===== config.mk =====
export PLATFORM = ihp-sg13g2
export DESIGN_NAME = updown_mod_counter_flat
export DESIGN_NICKNAME = d
export VERILOG_FILES = /design/src/rtl/updown_mod_counter_if.sv /design/src/rtl/updown_mod_counter.sv /design/src/flat_wrapper.sv
export SDC_FILE = /design/constraint.sdc
export NUM_CORES = 1
export LEC_CHECK = 0
export BUFFER_PORTS_ARGS = -buffer_cell sg13g2_buf_4
export CAP_MARGIN = 20
export CELL_PAD_IN_SITES_DETAIL_PLACEMENT = 1
export CELL_PAD_IN_SITES_GLOBAL_PLACEMENT = 2
export CORE_AREA = 20 20 83 86
export CTS_CLUSTER_DIAMETER = 30
export DETAILED_ROUTE_END_ITERATION = 16
export DIE_AREA = 0 0 103 106
export GPL_TIMING_DRIVEN = 0
export PLACE_DENSITY = 0.54
export SETUP_SLACK_MARGIN = 0.02
export SYNTH_ARGS = -nofsm -noshare
export SYNTH_HDL_FRONTEND = slang
export SYNTH_SLANG_ARGS = --single-unit
export TNS_END_PERCENT = 10

===== constraint.sdc =====
create_clock -name clk -period 1.6 [get_ports clk]
set_clock_uncertainty 0.05 [all_clocks]
set_input_delay 0 -clock clk [delete_from_list [all_inputs] [get_ports clk]]
set_output_delay 0 -clock clk [all_outputs]
set_load 0.01 [all_outputs]

===== src/rtl/updown_mod_counter_if.sv =====
// Control and status bundle for updown_mod_counter.
// master: drives en/up/clr/load/load_val and observes count/tc/ovf.
// slave:  the counter side; consumes the controls and drives the status.
interface updown_mod_counter_if #(
    parameter int WIDTH = 4
);
    logic             en;
    logic             up;
    logic             clr;
    logic             load;
    logic [WIDTH-1:0] load_val;
    logic [WIDTH-1:0] count;
    logic             tc;
    logic             ovf;

    modport master (
        output en, up, clr, load, load_val,
        input  count, tc, ovf
    );

    modport slave (
        input  en, up, clr, load, load_val,
        output count, tc, ovf
    );
endinterface


===== src/rtl/updown_mod_counter.sv =====
// Prescaled up/down modulo counter with wrap/saturate, load, clear,
// a combinational terminal count and a registered overflow pulse.
// Ports: clk, rst (async, active-high), bus (slave modport):
//   en, up, clr, load, load_val in; count, tc, ovf out.
module updown_mod_counter #(
    parameter int WIDTH    = 4,
    parameter int MAX_VAL  = 2**WIDTH - 1,
    parameter int PRESCALE = 1,
    parameter bit SATURATE = 1'b0
) (
    input logic                 clk,
    input logic                 rst,
    updown_mod_counter_if.slave bus
);
    localparam int PSC_W = (PRESCALE > 1) ? $clog2(PRESCALE) : 1;
    localparam logic [WIDTH-1:0] MAX_C    = WIDTH'(MAX_VAL);
    localparam logic [PSC_W-1:0] PSC_LAST = PSC_W'(PRESCALE - 1);

    logic [WIDTH-1:0] count_q, count_d;
    logic [PSC_W-1:0] psc_q, psc_d;
    logic             ovf_q, ovf_d;
    logic             at_limit;
    logic             step;

    // Limit depends on the direction requested this cycle.
    assign at_limit = bus.up ? (count_q == MAX_C) : (count_q == '0);
    assign step     = bus.en && (psc_q == PSC_LAST);

    always_comb begin
        count_d = count_q;
        psc_d   = psc_q;
        ovf_d   = 1'b0;
        if (bus.clr) begin
            count_d = '0;
            psc_d   = '0;
        end else if (bus.load) begin
            count_d = (bus.load_val > MAX_C) ? MAX_C : bus.load_val;
            psc_d   = '0;
        end else if (step) begin
            psc_d = '0;
            ovf_d = at_limit;
            if (at_limit) begin
                if (SATURATE)
                    count_d = count_q;
                else
                    count_d = bus.up ? '0 : MAX_C;
            end else if (bus.up) begin
                count_d = count_q + WIDTH'(1);
            end else begin
                count_d = count_q - WIDTH'(1);
            end
        end else if (bus.en) begin
            psc_d = psc_q + PSC_W'(1);
        end
    end

    always_ff @(posedge clk or posedge rst) begin
        if (rst) begin
            count_q <= '0;
            psc_q   <= '0;
            ovf_q   <= 1'b0;
        end else begin
            count_q <= count_d;
            psc_q   <= psc_d;
            ovf_q   <= ovf_d;
        end
    end

    assign bus.count = count_q;
    assign bus.tc    = at_limit;
    assign bus.ovf   = ovf_q;
endmodule


===== src/flat_wrapper.sv =====
// flat-port wrapper written by rule: the top's interface ports become plain ports
module updown_mod_counter_flat 
#(
    parameter int WIDTH    = 4,
    parameter int MAX_VAL  = 2**WIDTH - 1,
    parameter int PRESCALE = 1,
    parameter bit SATURATE = 1'b0
)
  (clk, rst, bus_en, bus_up, bus_clr, bus_load, bus_load_val, bus_count, bus_tc, bus_ovf);
  updown_mod_counter_if #(.WIDTH(WIDTH)) bus_i ();
  input logic clk;
  input logic rst;
  input wire logic [$bits(bus_i.en)-1:0] bus_en;
  input wire logic [$bits(bus_i.up)-1:0] bus_up;
  input wire logic [$bits(bus_i.clr)-1:0] bus_clr;
  input wire logic [$bits(bus_i.load)-1:0] bus_load;
  input wire logic [$bits(bus_i.load_val)-1:0] bus_load_val;
  output wire logic [$bits(bus_i.count)-1:0] bus_count;
  output wire logic [$bits(bus_i.tc)-1:0] bus_tc;
  output wire logic [$bits(bus_i.ovf)-1:0] bus_ovf;
  assign bus_i.en = bus_en;
  assign bus_i.up = bus_up;
  assign bus_i.clr = bus_clr;
  assign bus_i.load = bus_load;
  assign bus_i.load_val = bus_load_val;
  assign bus_count = bus_i.count;
  assign bus_tc = bus_i.tc;
  assign bus_ovf = bus_i.ovf;
  updown_mod_counter #(.WIDTH(WIDTH), .MAX_VAL(MAX_VAL), .PRESCALE(PRESCALE), .SATURATE(SATURATE)) u_core (.clk(clk), .rst(rst), .bus(bus_i));
endmodule

==> impl.org, run 1 <==
** Outcome
- Outcome :: finished clean

** Placement
- Buffers placed on the I/O ports in this run total 15.
- Total instance count after detailed placement :: 54
- The congestion estimate from routability-driven global placement came to 0.517.
- The HPWL after detailed placement is 1190 um.

** Route
- Detail Route Metal3 WL :: ~880 um
- The detail route stage leaves a number of antenna-violating nets equal to 0.
- For this block, the initial DRC count from the detailed router was 5.
- After detailed routing, the wire length on Metal2 is 679 um.
- Aggregate routed wire length :: 1570 um
- Residual DRC :: 0
- Via count normalized by instance count :: roughly 5.3
- Total via count after detailed routing :: 346
- Dividing the detail-routed wire length by the instance count gives 24.1 um.
- Wire segments on Metal4 add up to about 11 um in the final route.
- Router iterations before antenna repair :: 3

** Clocking
- CTS placed an instance of sg13g2_buf_2 at the clock tree root.
- For the worst-skew pair, the clock arrives at the later sink with an insertion delay of 140 ps.
- After clock tree synthesis, the repair step resized 0 gates.
- For this design, the CTS-stage hold fixing added 8 buffers.
- Number of levels in the clock H-tree :: 1
- TritonCTS buffer count :: 3
- For this design, the sink count on the clock tree is 6.
- Bufs on Longest Clock Path :: 2
- After clock tree synthesis, the clock-pin slew on the worst setup and hold paths is 40 ps.
- CTS tree :: done
- Post-CTS repair timing setup buffer count :: 0

** Synthesis
- For this run, the number of Yosys warnings is 1.
- Register area share after synthesis :: 0.475
- Ranked by total cell area, the synthesized netlist is headed by sg13g2_dfrbpq_1, sg13g2_a21oi_1, sg13g2_xnor2_1, sg13g2_o21ai_1, sg13g2_inv_1.
- Of the total synthesized cell area, the portion taken by XOR and XNOR cells is 0.0938.
- Post-synthesis cell type with the largest combined area :: sg13g2_dfrbpq_1
- Number of nets produced by synthesis :: a little under 50
- Of the total synthesized cell area, the portion taken by AND, OR, NAND and NOR gates is 0.220.
- Synthesis-stage register bit count :: 6
- Syn_area_per_cell :: 15.9 um^2
- Main combinational cell family by area after synthesis :: simple AND/OR/NAND/NOR gates
- Area share of the largest cell type after synthesis :: 0.475
- Compound-gate portion of the synthesized area :: 0.167
- Number of different library cells in the post-synthesis netlist :: 18
- Summed instance area of the synthesized netlist :: between 600 and 700 um^2
- Cells after Synth :: 39
- Multiplexer fraction of the synthesized cell area :: 0

** Worst setup path
- Counting stages on the worst path, the most repeated cell is sg13g2_dlygate4sd3_1.
- By startpoint and endpoint, the worst setup path is classified as primary input to register.
- Maximum cell stage delay along the critical path :: 360 ps
- In this design, the largest share of critical-path delay is due to buffers and inverters.
- STA classifies the critical path startpoint as a primary input.
- For the worst setup path, the data required time is 1580 ps.
- Worst path slowest cell :: sg13g2_dlygate4sd3_1
- The critical path goes through dlygate4sd3_1, buf_4, nand2b_2, xnor2_1, nand2_1, a21oi_1, dlygate4sd3_1.
- Buf+Inv Stages, Crit Path :: 3
- Crit-path max FO :: 6
- STA puts the critical path data arrival time at 1160 ps.
- Endpoint kind of the worst setup timing path :: register
- Worst-case register-to-register setup slack :: roughly 500 ps

** GRT
- Number of antenna violations at the first check in global routing :: 0
- Largest net degree at the start of global routing :: 8
- Vias in the first global route :: 387
- Across every metal layer, demand over resource in global routing totals 0.0220.
- The first global-routing pass estimated 2380 um of wire.
- Global routing finished with a remaining overflow of 0.

** Floorplanning
- The region available for standard cell placement spans roughly 0.0038 mm^2.
- The initial utilization of the core area, before any placement, comes to 0.164.
- The die covers 0.0109 mm^2.
- Floorplan die width :: 103 um
- From bottom edge to top edge, the die measures about 110 um.
- In this run the count of I/O pins placed on the die edge is 16.
- TAP cells :: 0
- Number of placement rows :: 16

** Final layout
- 0 antenna diodes ended up in the layout.
- Share of final-layout standard cells stronger than drive strength 1 :: 0.308
- Layout net count :: 77
- Commonest cells after routing, fill and taps aside :: sg13g2_buf_4, sg13g2_dlygate4sd3_1, sg13g2_a21oi_1, sg13g2_dfrbpq_1, sg13g2_inv_1
- Final standard cell count with taps included and fillers excluded :: 65
- Area added between synthesis and finish :: 60.7%
- Area used by multi-input combinational logic :: 298 um^2
- Number of fill cells in the layout :: roughly 280
- Sequential Area :: 294 um^2
- Leading cell type in the layout, fill and taps excluded :: sg13g2_buf_4

** Timing
- The max-fanout violation count is 0.
- Max Freq :: roughly 0.85 GHz
- The count of final hold-check violations was 0.
- Setup total negative slack on the finished layout was measured at 0 ps.
- Fin Hold WS :: 31.2 ps
- Pins over their slew limit :: 0
- Setup violations remaining at the end of the flow were counted as 0.
- Min Clock Period, post-route :: 1180 ps
- In the finished design, the share of the clock period the worst path needs comes to 0.735.
- Measured against its own limit, the worst slew margin works out to 0.929.
- For the pin with the worst max-slew slack, the measured transition is 177 ps.
- Setup repair after global routing left no endpoint under its margin.

** Worst hold path
- Worst hold path class :: primary input to register

** Power and ir drop
- Overall power consumption after layout is estimated at around 0.00036 W.
- Leak pwr :: 175 nW
- IR analysis of the VDD net gives a maximum drop of roughly 0.0018 V.
- Dividing total power by cell area gives a power density of 358 mW/mm^2.

** Flow run
- MaxCap Viol Count :: 0
## path summary, 6_finish.rpt
kind / cells past startpoint / from / end
min reg2reg: 2 / u_core.bus.count[3] / u_core.bus.count[3]
max in group asynchronous: 2 / rst / u_core.bus.ovf
min: 3 / bus_load / u_core.bus.ovf
max reg2reg: 5 / u_core.psc_q / u_core.bus.count[0]
min in group asynchronous: 2 / rst / u_core.bus.count[0]
max: 7 / bus_en / u_core.bus.count[0]
## cell type report
class,count,area share
multi-input cells,28,0.299
clock buffers,3,0.0274
repair buffers,23,0.350
flip-flops and latches,6,0.296
inverters,5,0.0274
## metal layers
metal	track usage	part of all wire	vias up
Metal1	-	-	191
Metal2	0.0432	0.43	153
Metal3	0.0441	0.56	2
Metal4	0	0.0070	0
Metal5	0	0	-
## sequential cells by signal (all words and copies together) (netlist names)
name and count:
u_core.bus.ovf 1, u_core.psc_q 1, u_core.bus.count 4
## cells in the mapped netlist
cell	n
sg13g2_nand4_1	1
sg13g2_inv_1	5
sg13g2_xnor2_1	3
sg13g2_nor3_1	1
sg13g2_nor4_1	1
sg13g2_or4_1	1
sg13g2_or3_1	1
sg13g2_o21ai_1	4
sg13g2_xor2_1	1
sg13g2_a21o_1	1
sg13g2_a21oi_1	6
sg13g2_nand2b_2	1
sg13g2_or3_2	1
sg13g2_nand2_1	3
sg13g2_and2_1	1
sg13g2_nand2b_1	1
sg13g2_nand3_1	1
sg13g2_dfrbpq_1	6
## worst register-to-register path, stage by stage (launching register included)
cell and delay (ps):
sg13g2_dfrbpq_1 180, sg13g2_nand2b_2 160, sg13g2_xnor2_1 90, sg13g2_nand2_1 80
sg13g2_a21oi_1 80, sg13g2_dlygate4sd3_1 360
## where the power goes
part	total, W	internal, W	switching [W]
sequential	0.000219	0.000212	0.00000687
combinational	0.0000673	0.0000423	0.0000250
clock	0.0000702	0.0000368	0.0000332
## kinds of logic (layout without fill, tap and decap cells)
group | count (synthesis) | count (layout)
AOI/OAI and AO/OA | 11 | 11
xor gates and xnor gates | 4 | 4
buffers and inverters | 5 | 31
DFF | 6 | 6
and+or+nand+nor | 13 | 13
## metrics by stage
step                      setup slack [ps]  utilization  instance area, um^2
after floorplan                        710            -                  619
after global placement                 671        0.222                  836
after detailed placement               677        0.222                  836
after CTS                              425        0.263                  994
after global routing                   367        0.263                  994
final                                  424        0.263                  994
No activity file was read; power rests on OpenSTA's default activity.
==> run 2: changes to the inputs <==
clock period = 1.2 ns   (was 1.6 ns; I/O delays follow)
==> run 2 against run 1 <==
Compared with the run above:
- critical path depth shrank 3
- core utilization grew 0.43 points
- clock power grew 35%
- setup slack lost 220 ps
- count of clock-buffer cells in the layout is the same
- final cell count grew 1.5%
- via count grew 0.87%
- non-clock buffer count grew 1
- critical path type unchanged
==> impl.org, run 2 (same netlist as run 1, synthesis figures left out) <==
** Outcome
- Outcome :: finished clean (unchanged)

** Clocking
- The clock buffer count from CTS is 3 (unchanged).
- Clock slew seen by the registers of the worst setup and hold paths :: 40 ps (about the same)
- The total of cells resized after clock tree synthesis came to 0 (unchanged).
- Bufs on Longest Clock Path :: 2 (unchanged)
- Total number of clock tree sinks :: 6 (unchanged)
- The clock root buffer master was sg13g2_buf_2 (unchanged).
- The number of post-CTS setup repair buffers is 0 (unchanged).
- Number of levels in the clock H-tree :: 1 (unchanged)
- CTS Hold Bufs :: 9 (was 8)
- CTS tree :: done (unchanged)
- The clock latency at the later pin of the worst-skew pair is 140 ps (about the same).

** Route
- Router iterations before antenna repair :: 3 (unchanged)
- The detailed-routed wire length on Metal4 is 15 um (was 11 um).
- Metal2 layer wirelength in the final routing :: 701 um (was 679 um)
- Total via count after detailed routing :: 349 (was 346)
- Number of nets with antenna violations after routing :: 0 (unchanged)
- The post-detailed-route wirelength per cell is 24.0 um (was 24.1 um).
- The ratio of routed vias to standard cells came to 5.29 (was 5.32).
- The routed wire length on Metal3 is 867 um (was 877 um).
- Initial detailed-routing violation count :: 4 (was 5)
- The number of DRC violations after detailed routing came to 0 (unchanged).
- Aggregate routed wire length :: 1580 um (was 1570 um)

** Final layout
- Area used by multi-input combinational logic :: 298 um^2 (unchanged)
- Sequential Area :: 294 um^2 (unchanged)
- The leading cell type in the layout, fill and taps excluded is sg13g2_buf_4 (unchanged).
- Commonest cells after routing, fill and taps aside: sg13g2_buf_4, sg13g2_dlygate4sd3_1, sg13g2_a21oi_1, sg13g2_dfrbpq_1, sg13g2_inv_1 (unchanged).
- The final cell area excluding filler cells came to 0.00101 mm^2 (was 994 um^2).
- The final-stage net count is 78 (was 77).
- Flip-flop count of the largest register after layout :: 4 (unchanged)
- The fill cell instance count of the final layout is 280 (was 282).
- Inserted Diodes :: 0 (unchanged)
- Area added between synthesis and finish :: 63.3% (was 60.7%)
- Share of final-layout standard cells stronger than drive strength 1 :: 0.303 (was 0.308)

** Timing
- The transition time at the pin with the least slew margin came to 171 ps (was 177 ps).
- Part of the cycle the worst path needs :: 0.831
- The number of max-slew violations in the final report is 0 (unchanged).
- Unrepaired setup endpoints after global routing :: false (unchanged)
- Slew HR :: 0.932 (was 0.929)
- The count of final hold-check violations is 0 (unchanged).
- Static timing analysis puts the maximum clock frequency at 1.00 GHz.
- The worst hold slack came to 33.7 ps (was 31.2 ps).
- The max-fanout violation count is 0 (unchanged).
- Final setup vio count :: 0 (unchanged)
- The setup TNS was 0 ps (unchanged).
- Min Clock Period, post-route :: 998 ps

** Worst setup path
- The kind of launch point of the worst setup path is a primary input (unchanged).
- Worst path slowest cell :: sg13g2_dlygate4sd3_1 (unchanged)
- The worst-path maximum fanout was 5 (was 6).
- The depth of the worst register-to-register path came to 4 (was 5).
- Worst path required time :: 1180 ps (was 1580 ps)
- The reg-to-reg startpoint is u_core.bus.count[0] (was u_core.psc_q).
- Kind of critical path :: primary input to register (unchanged)
- Endpoint kind of the worst setup timing path :: register (unchanged)
- Maximum cell stage delay along the critical path :: 390 ps (was 360 ps)
- The setup slack on the worst flop-to-flop path came to 280 ps (was 490 ps).
- Critical path arrival :: 970 ps (was 1160 ps)
- Destination of the worst register-to-register timing path :: u_core.bus.count[3] (was u_core.bus.count[0])
- Cell Chain, Critical Path: dlygate4sd3_1, buf_4, nor4_1, dlygate4sd3_1 (was dlygate4sd3_1, buf_4, nand2b_2, xnor2_1, nand2_1, a21oi_1, dlygate4sd3_1).
- The most numerous cell on the critical path was sg13g2_dlygate4sd3_1 (unchanged).

** Worst hold path
- Worst hold path class :: primary input to register (unchanged)
- Worst Hold Depth :: 3 (unchanged)
- End point of the most critical hold path :: u_core.bus.ovf (unchanged)
- The start point of the worst hold path is bus_load (unchanged).

** GRT
- The maximum number of pins on one net before global-route repair is 8 (unchanged).
- Number of antenna violations at the first check in global routing :: 0 (unchanged)
- The global-route wire length before repair came to 2430 um (was 2380 um).
- The global routing usage summed across all routing layers was 0.0224 (was 0.0220).
- Vias in the first global route :: 395 (was 387)
- Gr ovfl total :: 0 (unchanged)

** Power and ir drop
- Maximum resistive drop on vdd :: 0.00193 V (was 0.00181 V)
- Pwr dens :: 473 mW/mm^2 (was 358 mW/mm^2)
- The leakage power total came to 174 nW (was 175 nW).

** Placement
- The placed wire-length estimate after detailed placement is 1190 um (unchanged).
- The cell area reported after detailed placement came to 836 um^2 (unchanged).
- Buffers on Ports :: 15 (unchanged)
- The final estimated routing congestion in global placement is 0.517 (unchanged).

** Floorplanning
- Floorplan die width :: 103 um (unchanged)
- TAP cells :: 0 (unchanged)
- The floorplan row count came to 16 (unchanged).
- The number of ports placed on the die boundary was 16 (unchanged).
- Starting Density :: 0.164 (unchanged)
- The vertical die dimension is 106 um (unchanged).
- Core Region :: 0.00377 mm^2 (unchanged)
- Die footprint :: 0.0109 mm^2 (unchanged)

** Flow run
- MaxCap Viol Count :: 0 (unchanged)
run 2: cell types whose count changed in the layout (fill, tap and decap cells not counted), sizes merged:
cell         before  now
dlygate4sd3       8    9
run 2: area by class of cell:
class,count,share of cell area
flip-flops and latches,6,0.291
clock buffers,3,0.0269
inverters,5,0.0269
repair buffers,24,0.361
multi-input cells,28,0.294
run 2: worst max-delay path, delay by kind of cell:
kind	cells	cell delay, ps
buffers and inverters	3	840
AND/OR/NAND/NOR	1	130
run 2: metrics by stage:
| step | setup slack, ps | power [W] | instances | util |
|---|---|---|---|---|
| 2_1_floorplan | 310 | 0.000326 | 39 | - |
| 3_3_place_gp | 271 | 0.000371 | 54 | 0.222 |
| 3_5_place_dp | 277 | 0.000371 | 54 | 0.222 |
| 4_1_cts | 201 | 0.000482 | 66 | 0.268 |
| 5_1_grt | 112 | 0.000499 | 66 | 0.268 |
| 6_report | 202 | 0.000478 | 66 | 0.268 |
run 2: worst max path at each step:
stage | slack, ps | to | start | depth (start not counted)
3_3_place_gp | 270 | u_core.bus.count[3] | u_core.bus.count[0] | 4
2_1_floorplan | 310 | u_core.bus.ovf | u_core.bus.count[0] | 4
5_1_grt | 110 | bus_tc | u_core.bus.count[0] | 3
3_5_place_dp | 280 | u_core.bus.count[3] | u_core.bus.count[0] | 4
4_1_cts | 200 | bus_tc | u_core.bus.count[0] | 4
6_report | 200 | u_core.psc_q | bus_clr | 4
run 2: layer usage:
metal | part of all wire | track usage
Metal2 | 0.44 | 0.0451
Metal3 | 0.55 | 0.0444
Metal4 | 0.0095 | 0
Metal5 | 0 | 0
run 2: report_power, final:
group	switching (W)	internal, W	total, W
Combinational	0.0000337	0.0000573	0.0000911
Clock	0.0000457	0.0000491	0.0000949
Sequential	0.00000913	0.000283	0.000292
==> run 3: changes to the inputs <==
clock period = 1.05 ns   (was 1.2 ns; I/O delays follow)
==> run 3 against run 2 <==
Compared with the run above:
- global-route usage is the same
- core utilization rose by 0.24 points
- setup slack lost 150 ps
- sequential share of layout area down 0.081 points
- register-to-register slack worse by 170 ps
- sequential cell count is the same
- total power is 15% higher
- clock power is 16% higher
- critical path depth unchanged
- final cell count increased by 1.5%
==> impl.org, run 3 (same netlist as run 1, synthesis figures left out) <==
** Worst hold path
- Worst hold path class :: primary input to register (unchanged)
- HP Start :: bus_load (unchanged)

** Clocking
- The clock input transition at the sequential cells of the worst setup and hold paths came to 40 ps (about the same).
- CTS tree :: done (unchanged)
- The clock root buffer master is sg13g2_buf_2 (unchanged).
- The clock latency at the later pin of the worst-skew pair was 150 ps (was 140 ps).
- TritonCTS buffer count :: 3 (unchanged)
- The number of buffers on the longest clock path came to 2 (unchanged).
- Number of levels in the clock H-tree :: 1 (unchanged)
- The number of sinks handled by clock tree synthesis came to 6 (unchanged).

** Worst setup path
- Endpoint kind of the worst setup timing path :: register (unchanged)
- The reg-to-reg startpoint is u_core.bus.count[1] (was u_core.bus.count[0]).
- Critical path arrival :: 980 ps (was 970 ps)
- Worst path slowest cell :: sg13g2_dlygate4sd3_1 (unchanged)
- Buf+Inv Stages, Crit Path :: 3 (unchanged)
- The required time at the worst-slack endpoint was 1030 ps (was 1180 ps).
- The startpoint-to-endpoint class of the critical path is primary input to register (unchanged).
- The most numerous cell on the critical path is sg13g2_dlygate4sd3_1 (unchanged).
- The kind of launch point of the worst setup path was a primary input (unchanged).
- Crit-path max FO :: 5 (unchanged)
- Family of cells with the greatest summed delay on the critical path :: buffers and inverters (unchanged)
- Cell Chain, Critical Path: dlygate4sd3_1, buf_4, nor4_1, dlygate4sd3_1 (unchanged).
- Launch point of the worst path :: bus_clr (unchanged)
- Maximum cell stage delay along the critical path :: 390 ps (about the same)

** Floorplanning
- The initial core utilization is 0.164 (unchanged).
- The die extent in x came to 103 um (unchanged).
- TAP cells :: 0 (unchanged)
- The core area came to 0.00377 mm^2 (unchanged).
- The number of ports placed on the die boundary is 16 (unchanged).
- The floorplan row count came to 16 (unchanged).
- The vertical die dimension was 106 um (unchanged).
- The die area is 0.0109 mm^2 (unchanged).

** Flow run
- The number of max-cap violations was 0 (unchanged).

** Final layout
- The final standard cell utilization of the core is 0.270 (was 0.268).
- The fraction of layout cells with a size suffix above 1 is 0.313 (was 0.303).
- Leading cell type in the layout, fill and taps excluded :: sg13g2_buf_4 (unchanged)
- The multi-input logic area is 298 um^2 (unchanged).
- The final-stage net count was 79 (was 78).
- Sequential Area :: 296 um^2 (was 294 um^2)
- Area added between synthesis and finish :: 64.8% (was 63.3%)
- The fill cell instance count of the final layout is 280 (unchanged).
- Commonest cells after routing, fill and taps aside: sg13g2_buf_4, sg13g2_dlygate4sd3_1, sg13g2_a21oi_1 (was sg13g2_buf_4, sg13g2_dlygate4sd3_1, sg13g2_a21oi_1, sg13g2_dfrbpq_1, sg13g2_inv_1).
- Flip-flop count of the largest register after layout :: 4 (unchanged)
- Inserted Diodes :: 0 (unchanged)

** GRT
- Gr ovfl total :: 0 (unchanged)
- The via count of the first global-routing pass was 395 (unchanged).
- The initial antenna violation count was 0 (unchanged).
- Total GRT Usage :: 0.0224 (unchanged)
- The global-route wire length before repair came to 2430 um (unchanged).
- The maximum number of pins on one net before global-route repair came to 8 (unchanged).

** Outcome
- Outcome: finished clean (unchanged).

** Timing
- The transition time at the pin with the least slew margin came to 171 ps (about the same).
- Unrepaired setup endpoints after global routing: false (unchanged).
- Fin Hold WS :: 34.6 ps (was 33.7 ps)
- The relative max-transition margin was 0.932 (about the same).
- Part of the cycle the worst path needs :: 0.953
- The number of max-slew violations in the final report was 0 (unchanged).
- Max-fanout violation count :: 0 (unchanged)
- Static timing analysis puts the maximum clock frequency at 1.00 GHz.
- Final setup vio count :: 0 (unchanged)
- Min Clock Period, post-route :: 1000 ps
- The count of final hold-check violations was 0 (unchanged).
- Total negative setup slack :: 0 ps (unchanged)

** Placement
- Buffers on Ports :: 15 (unchanged)
- Final estimated routing congestion in global placement :: 0.517 (unchanged)
- HPWL after detailed placement :: 1190 um (unchanged)

** Route
- The initial detailed-routing violation count came to 6 (was 4).
- The number of DRC violations after detailed routing was 0 (unchanged).
- Aggregate routed wire length :: 1610 um (was 1580 um)
- Via count normalized by instance count :: 5.21 (was 5.29)
- The post-detailed-route wirelength per cell was 24.0 um (about the same).
- The number of detailed-routing iterations run before antenna repair is 4 (was 3).
- The count of nets left with antenna violations after detail routing was 0 (unchanged).
- The number of vias in the routed layout was 349 (unchanged).

** Power and ir drop
- The leakage power total is 174 nW (about the same).
- Pwr dens :: 539 mW/mm^2 (was 473 mW/mm^2)
- The largest voltage drop on the vdd net came to 0.00232 V (was 0.00193 V).
==> run 3: cell count changes in the layout (fill, tap and decap cells not counted), sizes merged <==
cell and change:
buf +1
==> run 3: worst paths after layout <==
kind | end | slack, ps | cells after the start
max in group asynchronous | u_core.bus.ovf | 790 | 2
setup / recovery | u_core.psc_q | 50 | 4
hold reg to reg | u_core.bus.count[3] | 320 | 2
hold / removal | u_core.bus.ovf | 30 | 3
min in group asynchronous | u_core.bus.count[0] | 140 | 2
setup reg to reg | u_core.bus.ovf | 110 | 5
==> run 3: layer usage <==
layer / share of wire / wire, um / vias up / track usage
Metal2: 0.43 / 696 / 152 / 0.0451
Metal3: 0.56 / 896 / 2 / 0.0444
Metal4: 0.0075 / 12 / 0 / 0
Metal1: - / - / 195 / -
Metal5: 0 / 0 / - / 0
==> run 3: what timing repair did <==
item	CTS	global route
hold endpoints to repair	5	0
hold buffers	9	0
endpoints found under the setup margin	0	1
resized for setup	0	1
setup buffers	0	1
==> run 3: worst reg2reg max path, stage delays in order, from the launching register on <==
cell	delay (ps)
sg13g2_dfrbpq_1	230
sg13g2_or4_1	220
sg13g2_nand2b_1	90
sg13g2_o21ai_1	60
sg13g2_buf_1	100
sg13g2_and2_1	80
==> run 3: cell type report <==
type,count,area share
sequential,6,0.290
inverter,5,0.0267
clock buffer,3,0.0267
multi-input combinational,28,0.292
timing repair buffer,25,0.365
==> run 3: report_power, final <==
| part | switching [W] | internal (W) |
|---|---|---|
| Clock | 0.0000534 | 0.0000561 |
| Sequential | 0.0000103 | 0.000324 |
| Combinational | 0.0000393 | 0.0000665 |
==> run 3: per-stage QoR <==
stage	instance area, um^2	cells	total power (W)	setup slack [ps]
after floorplan	619	39	0.000372	160
after global placement	836	54	0.000424	121
after detailed placement	836	54	0.000424	127
after CTS	1010	66	0.000551	51.5
after global routing	1020	67	0.000572	43.8
final	1020	67	0.000550	49.5
